[src/rtl/gpi_bank_pkg.sv]
// gpi_bank_pkg: register map offsets, port request type and read mux shared by the input bank
//   NUM_OFF       number of one-hot offsets per port
//   OFF_*         first offset of each register group
//   port_req_t    one I2C slave channel's access request
//   reg_map_t     all readable bytes indexed by offset
package gpi_bank_pkg;

    localparam int NUM_OFF   = 16;
    localparam int OFF_STAT0 = 0;
    localparam int OFF_CHG0  = 4;
    localparam int OFF_MASK0 = 8;
    localparam int OFF_SUM   = 12;

    typedef struct packed {
        logic        cs;
        logic        rd;
        logic [15:0] sel;
        logic [7:0]  din;
    } port_req_t;

    typedef logic [NUM_OFF-1:0][7:0] reg_map_t;

    function automatic logic wr_hit(port_req_t p, int k);
        return p.cs & ~p.rd & p.sel[k];
    endfunction

    // AND-OR mux; a one-hot select returns exactly one byte
    function automatic logic [7:0] rd_mux(logic [15:0] sel, reg_map_t regs);
        logic [7:0] r;
        r = '0;
        for (int k = 0; k < NUM_OFF; k++)
            r |= sel[k] ? regs[k] : 8'h00;
        return r;
    endfunction

endpackage

[src/rtl/gpi_debounce.sv]
// gpi_debounce: synchronizer, tick-sampled debounce counter and debounced level for one board input
//   clk_i   system clock
//   rst_i   synchronous active-high reset
//   di_i    asynchronous input
//   tick_i  one-cycle sample strobe
//   stat_o  debounced level
//   set_o   one-cycle pulse on the edge where stat_o toggles
module gpi_debounce #(
    parameter int unsigned DEB_CNT = 3,
    parameter logic        GPI_DFT = 1'b0
) (
    input  logic clk_i,
    input  logic rst_i,
    input  logic di_i,
    input  logic tick_i,
    output logic stat_o,
    output logic set_o
);

    localparam logic [2:0] LAST = 3'(DEB_CNT - 1);

    logic [1:0] sync_q;
    logic [2:0] cnt_q, cnt_d;
    logic       stat_q, differs;

    assign differs = sync_q[1] ^ stat_q;
    // the tick that would bring the count to DEB_CNT flips the level directly
    assign set_o   = tick_i & differs & (cnt_q == LAST);
    assign stat_o  = stat_q;

    always_comb cnt_d = !tick_i ? cnt_q : (!differs || set_o) ? 3'd0 : cnt_q + 3'd1;

    always_ff @(posedge clk_i) begin
        if (rst_i) begin
            sync_q <= {2{GPI_DFT}};
            cnt_q  <= '0;
            stat_q <= GPI_DFT;
        end else begin
            sync_q <= {sync_q[0], di_i};
            cnt_q  <= cnt_d;
            stat_q <= stat_q ^ set_o;
        end
    end

endmodule

[src/rtl/gpi_bank.sv]
// gpi_bank: 32-input debounced status bank with sticky change bits, interrupt mask and dual-port register access
//   SYSCLK, RESET                 clock and synchronous active-high reset
//   PORT_CSx, OFFSET_SELx, RD_WRx channel x select, one-hot offset, 1=read 0=write
//   DINx / DOUTx                  channel x write data / registered read data
//   DI                            asynchronous board inputs
//   INT_N                         registered active-low interrupt
module gpi_bank
    import gpi_bank_pkg::*;
#(
    parameter logic [31:0] GPI_DFT  = 32'h0,
    parameter logic [15:0] TICK_DIV = 16'd1000,
    parameter int unsigned DEB_CNT  = 3
) (
    input  logic        SYSCLK,
    input  logic        RESET,
    input  logic        PORT_CS1,
    input  logic        PORT_CS2,
    input  logic [15:0] OFFSET_SEL1,
    input  logic [15:0] OFFSET_SEL2,
    input  logic        RD_WR1,
    input  logic        RD_WR2,
    input  logic [7:0]  DIN1,
    input  logic [7:0]  DIN2,
    output logic [7:0]  DOUT1,
    output logic [7:0]  DOUT2,
    input  logic [31:0] DI,
    output logic        INT_N
);

    port_req_t   p1, p2;
    logic [15:0] presc_q, presc_d;
    logic        tick;
    logic [31:0] stat, set;
    logic [31:0] chg_q, chg_d, mask_q, mask_d, clr;
    logic [3:0]  sum;
    reg_map_t    regs;
    logic [7:0]  dout1_q, dout2_q;
    logic        int_n_q;

    assign p1 = '{cs: PORT_CS1, rd: RD_WR1, sel: OFFSET_SEL1, din: DIN1};
    assign p2 = '{cs: PORT_CS2, rd: RD_WR2, sel: OFFSET_SEL2, din: DIN2};

    assign tick    = presc_q == TICK_DIV - 16'd1;
    assign presc_d = tick ? '0 : presc_q + 16'd1;

    for (genvar g = 0; g < 32; g++) begin : g_deb
        gpi_debounce #(.DEB_CNT(DEB_CNT), .GPI_DFT(GPI_DFT[g])) u_deb (
            .clk_i  (SYSCLK),
            .rst_i  (RESET),
            .di_i   (DI[g]),
            .tick_i (tick),
            .stat_o (stat[g]),
            .set_o  (set[g])
        );
    end

    always_comb begin
        clr    = '0;
        mask_d = mask_q;
        sum    = '0;
        for (int n = 0; n < 4; n++) begin
            clr[8*n +: 8] = (wr_hit(p1, OFF_CHG0 + n) ? p1.din : 8'h00) |
                            (wr_hit(p2, OFF_CHG0 + n) ? p2.din : 8'h00);
            // port 1 is applied last so it wins a same-byte collision
            if (wr_hit(p2, OFF_MASK0 + n)) mask_d[8*n +: 8] = p2.din;
            if (wr_hit(p1, OFF_MASK0 + n)) mask_d[8*n +: 8] = p1.din;
            sum[n] = |(chg_q[8*n +: 8] & mask_q[8*n +: 8]);
        end
        // a new event outranks a simultaneous clear
        chg_d = (chg_q & ~clr) | set;
        regs  = {24'h0, {4'h0, sum}, mask_q, chg_q, stat};
    end

    always_ff @(posedge SYSCLK) begin
        if (RESET) begin
            presc_q <= '0;
            chg_q   <= '0;
            mask_q  <= '0;
            dout1_q <= '0;
            dout2_q <= '0;
            int_n_q <= 1'b1;
        end else begin
            presc_q <= presc_d;
            chg_q   <= chg_d;
            mask_q  <= mask_d;
            dout1_q <= (p1.cs & p1.rd) ? rd_mux(p1.sel, regs) : dout1_q;
            dout2_q <= (p2.cs & p2.rd) ? rd_mux(p2.sel, regs) : dout2_q;
            int_n_q <= ~|(chg_q & mask_q);
        end
    end

    assign DOUT1 = dout1_q;
    assign DOUT2 = dout2_q;
    assign INT_N = int_n_q;

endmodule

[config.mk]
export PLATFORM = asap7
export DESIGN_NAME = gpi_bank
export DESIGN_NICKNAME = d
export VERILOG_FILES = /design/src/rtl/gpi_bank_pkg.sv /design/src/rtl/gpi_debounce.sv /design/src/rtl/gpi_bank.sv
export SDC_FILE = /design/constraint.sdc
export NUM_CORES = 1
export LEC_CHECK = 0
export ABC_AREA = 1
export BUFFER_PORTS_ARGS = -buffer_cell BUFx2_ASAP7_75t_R
export CORE_AREA = 1 1 21.1 21.3
export CORNER = BC
export DETAILED_ROUTE_END_ITERATION = 16
export DIE_AREA = 0 0 22.1 22.3
export PLACE_DENSITY = 0.9
export SLEW_MARGIN = 10
export SYNTH_ARGS = -nofsm -noshare
export SYNTH_HDL_FRONTEND = slang
export SYNTH_SLANG_ARGS = --single-unit
[constraint.sdc]
# times in ps, capacitances in fF
create_clock -name SYSCLK -period 236 [get_ports SYSCLK]
set_clock_uncertainty 5 [all_clocks]
set_input_delay 47.2 -clock SYSCLK [delete_from_list [all_inputs] [get_ports SYSCLK]]
set_output_delay 47.2 -clock SYSCLK [all_outputs]
set_load 10 [all_outputs]
==> results of run 1 <==
==> cells by family (layout without fill, tap and decap cells) <==
| kind of cell | after synthesis | after routing | share of synthesized area [%] |
|---|---|---|---|
| DFF | 289 | 289 | 34.3 |
| AOI/OAI and AO/OA | 490 | 490 | 23.9 |
| xor gates and xnor gates | 63 | 63 | 4.11 |
| buffers and inverters | 375 | 630 | 8.61 |
| and+or+nand+nor | 690 | 690 | 29.1 |
==> path summary, 6_finish.rpt <==
check / end / slack (ps) / cells past startpoint
max: g_deb[14].u_deb.stat_o / 6 / 10
min: g_deb[28].u_deb.sync_q[0] / 4 / 4
max reg2reg: g_deb[14].u_deb.stat_o / 6 / 10
min reg2reg: g_deb[20].u_deb.sync_q[1] / 26 / 1
==> what timing repair did <==
| item | CTS | global route |
|---|---|---|
| hold buffers | 102 | 21 |
| setup endpoints to repair | 0 | 20 |
| setup buffers | 0 | 9 |
| resized for setup | 0 | 12 |
| hold endpoints to repair | 69 | 21 |
==> cell type report <==
class	instances	area, µm²	share of cell area (%)
Sequential cell	289	84.3	30.7
Timing Repair Buffer	297	25.1	9.14
Inverter	278	12.3	4.47
Tap cell	148	4.32	1.57
Clock buffer	52	8.02	2.92
Multi-Input combinational cell	1243	141	51.2
Clock inverter	3	0.262	0.0955
==> cells in the final DEF, fill, tap and decap left out, drive strengths merged <==
cell    netlist  layout
BUF          97     349
NAND3        68      68
OA22          4       4
AOI21       133     133
AND5          9       9
NOR2        231     231
AND4         11      11
OA21         31      31
AOI221        4       4
AOI211        7       7
AOI22        39      39
OAI22         5       5
AO22         17      17
AND2         79      79
OAI21       170     170
NOR3          7       7
AO21         46      46
NAND2       199     199
XOR2         61      61
AND3         64      64
XNOR2         2       2
OR2          10      10
AO221        34      34
INV         278     281
DFFHQN      289     289
OR4          12      12
==> state kept, by name (all words and copies together) (netlist names) <==
register            cells
g_deb.u_deb.cnt_q      96
g_deb.u_deb.sync_q     64
chg_q                  32
g_deb.u_deb.stat_o     32
mask_q                 32
presc_q                16
DOUT1                   8
DOUT2                   8
INT_N                   1
==> through the flow <==
step                      instances  util [%]
after floorplan                1907         -
after global placement         2123      64.0
after detailed placement       2123      64.0
after CTS                      2280      67.9
after global routing           2310      68.7
final                          2310      68.7
==> layer usage <==
layer  track usage, %  up-vias  wire length [µm]
M4               5.48      229               800
M5               3.55       15               230
M3               26.2     1384              2600
M1                  -     6662                 -
M2               27.6     9042              1680
M6                  0        2                 6
M7                  0        -                 4
==> where the power goes <==
group	internal [W]	switching [W]	leakage (nW)
Sequential	0.00189	0.0000234	47.3
Combinational	0.000190	0.000287	120
Clock	0.000860	0.000668	7.02
Total	0.00294	0.000979	174
==> critical path, cell delays in order, from the launching register on <==
cell and delay (ps):
DFFHQNx1 46, NOR2x2 11, INVx1 13, NOR2x1 14, NAND2x2 11, NOR2x2 19, BUFx12f 26, BUFx6f 22
NAND3x2 13, OAI21x1 12, NOR2x2 9
==> flow_metrics.tcl, run 1 <==
set metrics [dict create \
    hold_viol_final 0 \
    timing.rr.start "presc_q[7]" \
    post_synth_inst_count 1907 \
    cts.sink_count 289 \
    fin_worst_hold_slack_ps 4.18 \
    insertion_delay_ps 75 \
    setup_total_negative_slack_ps 0 \
    diodes_inserted 0 \
    drc 0 \
    finalInstanceArea_um2 275 \
    dr.pass1.iters 4 \
    max_slew.worst_pin.slew_ps 144 \
    design.die.area_um2 493 \
    yosys_warnings 1 \
    chipWidth_um 22.1 \
    netlist_top_cells_area "DFFHQNx1, OAI21x1, NOR2x1" \
    worst_setup_hold_path_clk_slew_ps 13 \
    final.min_clock_period_ps 230 \
    dr_vias 17300 \
    critical_path.max_fanout 24 \
    cts_tree "built" \
    drc_violation_total_after_the_first_tritonroute_iteration 336 \
    finalSetupViolCount 0 \
    avgSynthCellArea_um2 0.129 \
    synth.net_count 1993 \
    first_global_vias 16300 \
    p_per_area_nw_per_um2 14300 \
    pin_count_of_the_biggest_net_entering_global_routing 69 \
    cts_htree_levels 2 \
    post_synth_instance_area_um2 246 \
    netlist_top_cells_count "DFFHQNx1, INVx1, NOR2x1" \
    postSynth.asyncResetShare_pct 0 \
    floorplan.io_pins 103 \
    holdCritStartpoint "DI[28]" \
    flow.area_growth_from_synthesis_pct 11.8 \
    irDropWorstVdd_mv 6.19 \
    max_cap_viol_count 0 \
    area_inside_the_core_boundary_um2 400 \
    fillerInstances 1785 \
    number_of_nets_in_the_finished_design 2229 \
    achievable-frequency_mhz 4350 \
    tcrit_tclk_final_pct 97.5 \
    drv_slew 0 \
    finalPower_w 0.00392 \
    ys_dominant_reg_cell "DFFHQNx1" \
    worst_setup_path_startpoint "presc_q[7]" \
    postPlaceCellArea_um2 256 \
    rsz0062_at_grt "yes" \
    die_height_um 22.3 \
    ant_nets 0 \
    start_util_pct 61.4 \
    post_route_cells_drive_above_1_share_pct 28.0 \
    grt_overflow_total 0 \
    min_path_type "in -> reg" \
    synth.top_cell.area_share_pct 34.3 \
    numPortBuffers 96 \
    cts_root_buffer "BUFx4" \
    static-leakage-power_nw 174 \
    crit_path_end_kind "flip-flop" \
    overall_global_routing_usage_pct 12.9 \
    status "finished, final reports clean" \
    worst-endpoint-arrival_ps 288 \
    postLayoutSetupSlackWorst_ps 5.96 \
    grt_first_pass_wirelength_um 8180 \
    synth.distinct_cells 37 \
    post-synth-top-count-cell "DFFHQNx1" \
    path_class "reg -> reg" \
    post_drt_wl_per_cell_um 2.31 \
    ys_seq_area_share_pct 34.3 \
    finalWeightedCongestion 0.687 \
    vias_per_cell 7.50 \
    crit_path_required_time_ps 294 \
    ctsLongestPathBuffers 3 \
    synth_area_leader_cell "DFFHQNx1" \
    floorplan.rows 74 \
    hpwl_um 3990 \
    synth-seq-cells 289 \
    cts_inserted_buffers 34 \
    crit_path_start_kind "flip-flop" \
    dp_worst_setup_slack_ps 6.76 \
    slew_headroom_pct 55.1 \
    route.final.wire_length_um 5330 \
]
Power figures use the tool's default switching activity.
==> inputs of run 2 (changes only) <==
--- a/config.mk
+++ b/config.mk
@@ -5,12 +5,12 @@
 export SDC_FILE = /design/constraint.sdc
 export NUM_CORES = 1
 export LEC_CHECK = 0
-export ABC_AREA = 1
+export ABC_AREA = 0
 export BUFFER_PORTS_ARGS = -buffer_cell BUFx2_ASAP7_75t_R
-export CORE_AREA = 1 1 21.1 21.3
+export CORE_AREA = 1 1 20.4 20.6
 export CORNER = BC
 export DETAILED_ROUTE_END_ITERATION = 16
-export DIE_AREA = 0 0 22.1 22.3
+export DIE_AREA = 0 0 21.4 21.6
 export PLACE_DENSITY = 0.9
 export SLEW_MARGIN = 10
 export SYNTH_ARGS = -nofsm -noshare
==> run 2 against run 1 <==
Net effect:
- the run now ends with setup timing unresolved
- worst setup slack worse by 9.0 ps
- global-route usage is 1.8 points higher
- area after synthesis decreased by 6.5%
- utilization shrank 1.6 points
- final area is 8.3% lower
- non-clock buffer count is 55 lower
- sequential power hardly changed
- routed wire length rose by 8.4%
- largest power group unchanged
- highest routed layer unchanged
==> flow_metrics.tcl, run 2 <==
set metrics [dict create \
    status "finished with violations" \
    share_seq_of_total_power_pct 50.8 \
    regMostFlops "g_deb.u_deb.cnt_q" \
    yosys_warnings 1 \
    vias_per_cell 9.04 \
    power_report.internal_total_w 0.00286 \
    design.die.area_um2 462 \
    post_route_cells_drive_above_1_share_pct 31.5 \
    grt_first_pass_wirelength_um 8710 \
    drv_slew 0 \
    synth_comb_area_leader "simple AND/OR/NAND/NOR gates" \
    comb_power_share_pct 11.3 \
    r2r_setup_slack_ps -3 \
    crit_path_end_kind "flip-flop" \
    worst_hold_path.endpoint "g_deb[27].u_deb.sync_q[0]" \
    drc 0 \
    ys_seq_area_share_pct 36.6 \
    synth-simple-area-share_pct 26.6 \
    synth.distinct_cells 36 \
    synth.net_count 1845 \
    crit_path_start_kind "flip-flop" \
    avgSynthCellArea_um2 0.131 \
    max_cap_viol_count 0 \
    ctsLongestPathBuffers 3 \
    violated_checks "setup timing" \
    finalCoreUtilization_pct 67.1 \
    critical_path.max_fanout 46 \
    hpwl_um 4060 \
    grt_overflow_total 0 \
    path_class "reg -> reg" \
    m3_wirelength_um 2630 \
    floorplan.rows 72 \
    pin_count_of_the_biggest_net_entering_global_routing 60 \
    chipWidth_um 21.4 \
    finalPower_w 0.00378 \
    timing.rr.start "presc_q[6]" \
    worst-endpoint-arrival_ps 302 \
    synth_compound_gate_area_share_pct 25.7 \
    worst_setup_hold_path_clk_slew_ps 11 \
    tcrit_tclk_final_pct 101 \
    insertion_delay_ps 75 \
    p_per_area_nw_per_um2 15000 \
    sw_frac_of_total_pct 24.4 \
    floorplan.io_pins 103 \
    largest_register_ff_count 96 \
    ys_dominant_reg_cell "DFFHQNx1" \
    die_height_um 21.6 \
    overall_global_routing_usage_pct 14.7 \
    flow.area_growth_from_synthesis_pct 9.56 \
    number_of_nets_in_the_finished_design 1998 \
    start_util_pct 61.2 \
    max_slew.worst_pin.slew_ps 123 \
    synth_area_leader_cell "DFFHQNx1" \
    power.net_switching_w 0.000923 \
    synth-seq-cells 289 \
    slew_headroom_pct 61.4 \
    final.min_clock_period_ps 239 \
    post_synth_fa_ha_maj_area_fraction_pct 0 \
    layout.cells.most_common_list "DFFHQNx1, INVx1, BUFx2" \
    cts_root_buffer "BUFx4" \
    static-leakage-power_nw 155 \
    cts.sink_count 289 \
    ant_nets 0 \
    whs_path_depth 4 \
    postSynth.asyncResetShare_pct 0 \
    drt-m2-wl_um 1710 \
    dr_vias 18800 \
    finalWeightedCongestion 0.675 \
    irDropWorstVdd_mv 4.83 \
    area_inside_the_core_boundary_um2 376 \
    route.final.wire_length_um 5770 \
    achievable-frequency_mhz 4180 \
    crit_path_required_time_ps 299 \
    reg2reg_to "g_deb[14].u_deb.cnt_q[2]" \
    synth.top_cell.area_share_pct 36.6 \
    postLayoutSetupSlackWorst_ps -3.05 \
    cts_htree_levels 2 \
    holdCritStartpoint "DI[27]" \
    min_path_type "in -> reg" \
    detailroute.wirelength.m4_um 1030 \
    finalSetupViolCount 6 \
    clock_power_share_pct 37.9 \
    numPortBuffers 96 \
    post_synth_inst_count 1759 \
    post-synth-top-count-cell "DFFHQNx1" \
    first_global_vias 16900 \
    cts_inserted_buffers 34 \
    diodes_inserted 0 \
    dp_worst_setup_slack_ps 6.85 \
    drc_violation_total_after_the_first_tritonroute_iteration 740 \
    reg.largest.list "g_deb.u_deb.cnt_q: 96 flops, g_deb.u_deb.sync_q: 64 flops" \
    synth_xor_xnor_area_share_pct 2.72 \
    netlist_top_cells_area "DFFHQNx1, INVx1, AO22x1" \
    r2r_cells 5 \
    numPlacedInstances 1937 \
    finish.cell_count_without_fillers 2076 \
    post_drt_wl_per_cell_um 2.78 \
    post_synth_instance_area_um2 230 \
    netlist_top_cells_count "DFFHQNx1, INVx1, BUFx2" \
    hold_viol_final 0 \
    cts_tree "built" \
    most_common_library_cell_in_the_layout_ignoring_fill_and_taps "DFFHQNx1" \
    dr.pass1.iters 5 \
    fin_worst_hold_slack_ps 4.39 \
]
run 2: cell types whose count changed after synthesis, sizes merged, moves of 51 or more:
cell	change
AND4	+59
AO22	+54
OR3	+73
INV	-60
AOI21	-108
OAI21	-144
NAND2	-145
OR5	+51
OA211	+72
NOR2	-156
OR2	+56
run 2: kinds of logic (layout without fill, tap and decap cells):
logic type,after synthesis,after routing
flops,289,289
buf+inv,343,516
compound gates,465,465
xor+xnor,39,39
simple gates,623,623
run 2: critical path: stages, from the launching register on:
cell and delay, ps:
DFFHQNx1 46, OR4x2 43, OR3x2 35, BUFx6f 25
OR3x1 33, AO32x1 23
run 2: worst max-delay path by stage:
stage	from	end	slack (ps)	cells after the start
6_report	presc_q[6]	g_deb[14].u_deb.cnt_q[2]	-3	5
2_1_floorplan	presc_q[12]	g_deb[13].u_deb.cnt_q[2]	22	7
5_1_grt	presc_q[6]	g_deb[14].u_deb.cnt_q[2]	-0.9	5
4_1_cts	presc_q[6]	g_deb[17].u_deb.cnt_q[2]	9	5
3_5_place_dp	presc_q[6]	g_deb[16].u_deb.cnt_q[2]	7	5
3_3_place_gp	presc_q[6]	g_deb[16].u_deb.cnt_q[2]	9	5
run 2: layout make-up:
class,count,area [µm²]
inverters,218,9.56
repair buffers,242,19.6
multi-input cells,1127,127
clock buffers,54,7.52
well taps,144,4.20
fillers,1773,124
flip-flops and latches,289,84.3
clock inverters,2,0.146
run 2: stage by stage:
step                TNS (ps)  instance area, µm²
floorplan                  0                 230
global placement           0                 238
detailed placement         0                 238
CTS                        0                 251
global route          -0.853                 252
finish                 -8.96                 252
run 2: power by group through the flow:
| stage | clock [W] | combinational [W] | sequential (W) |
|---|---|---|---|
| global route | 0.00149 | 0.000434 | 0.00192 |
| floorplan | 0 | 0.000288 | 0.00197 |
| detailed placement | 0 | 0.000385 | 0.00198 |
| finish | 0.00143 | 0.000426 | 0.00192 |
| CTS | 0.00143 | 0.000411 | 0.00192 |
| global placement | 0 | 0.000382 | 0.00198 |
run 2: per-layer routing:
| layer | share of wire (%) | GRT usage [%] | vias to the layer above |
|---|---|---|---|
| M7 | 0.26 | 0.383 | - |
| M4 | 18 | 5.36 | 368 |
| M1 | - | - | 6836 |
| M3 | 46 | 28.3 | 2085 |
| M2 | 30 | 32.1 | 9458 |
| M6 | 0.31 | 0.108 | 6 |
| M5 | 6.4 | 6.17 | 21 |
run 2: repair_timing:
| action | in CTS | in global routing |
|---|---|---|
| setup buffers | 0 | 0 |
| resized for setup | 0 | 1 |
| hold buffers | 69 | 14 |
| endpoints found under the hold margin | 36 | 22 |
| setup endpoints to repair | 0 | 4 |
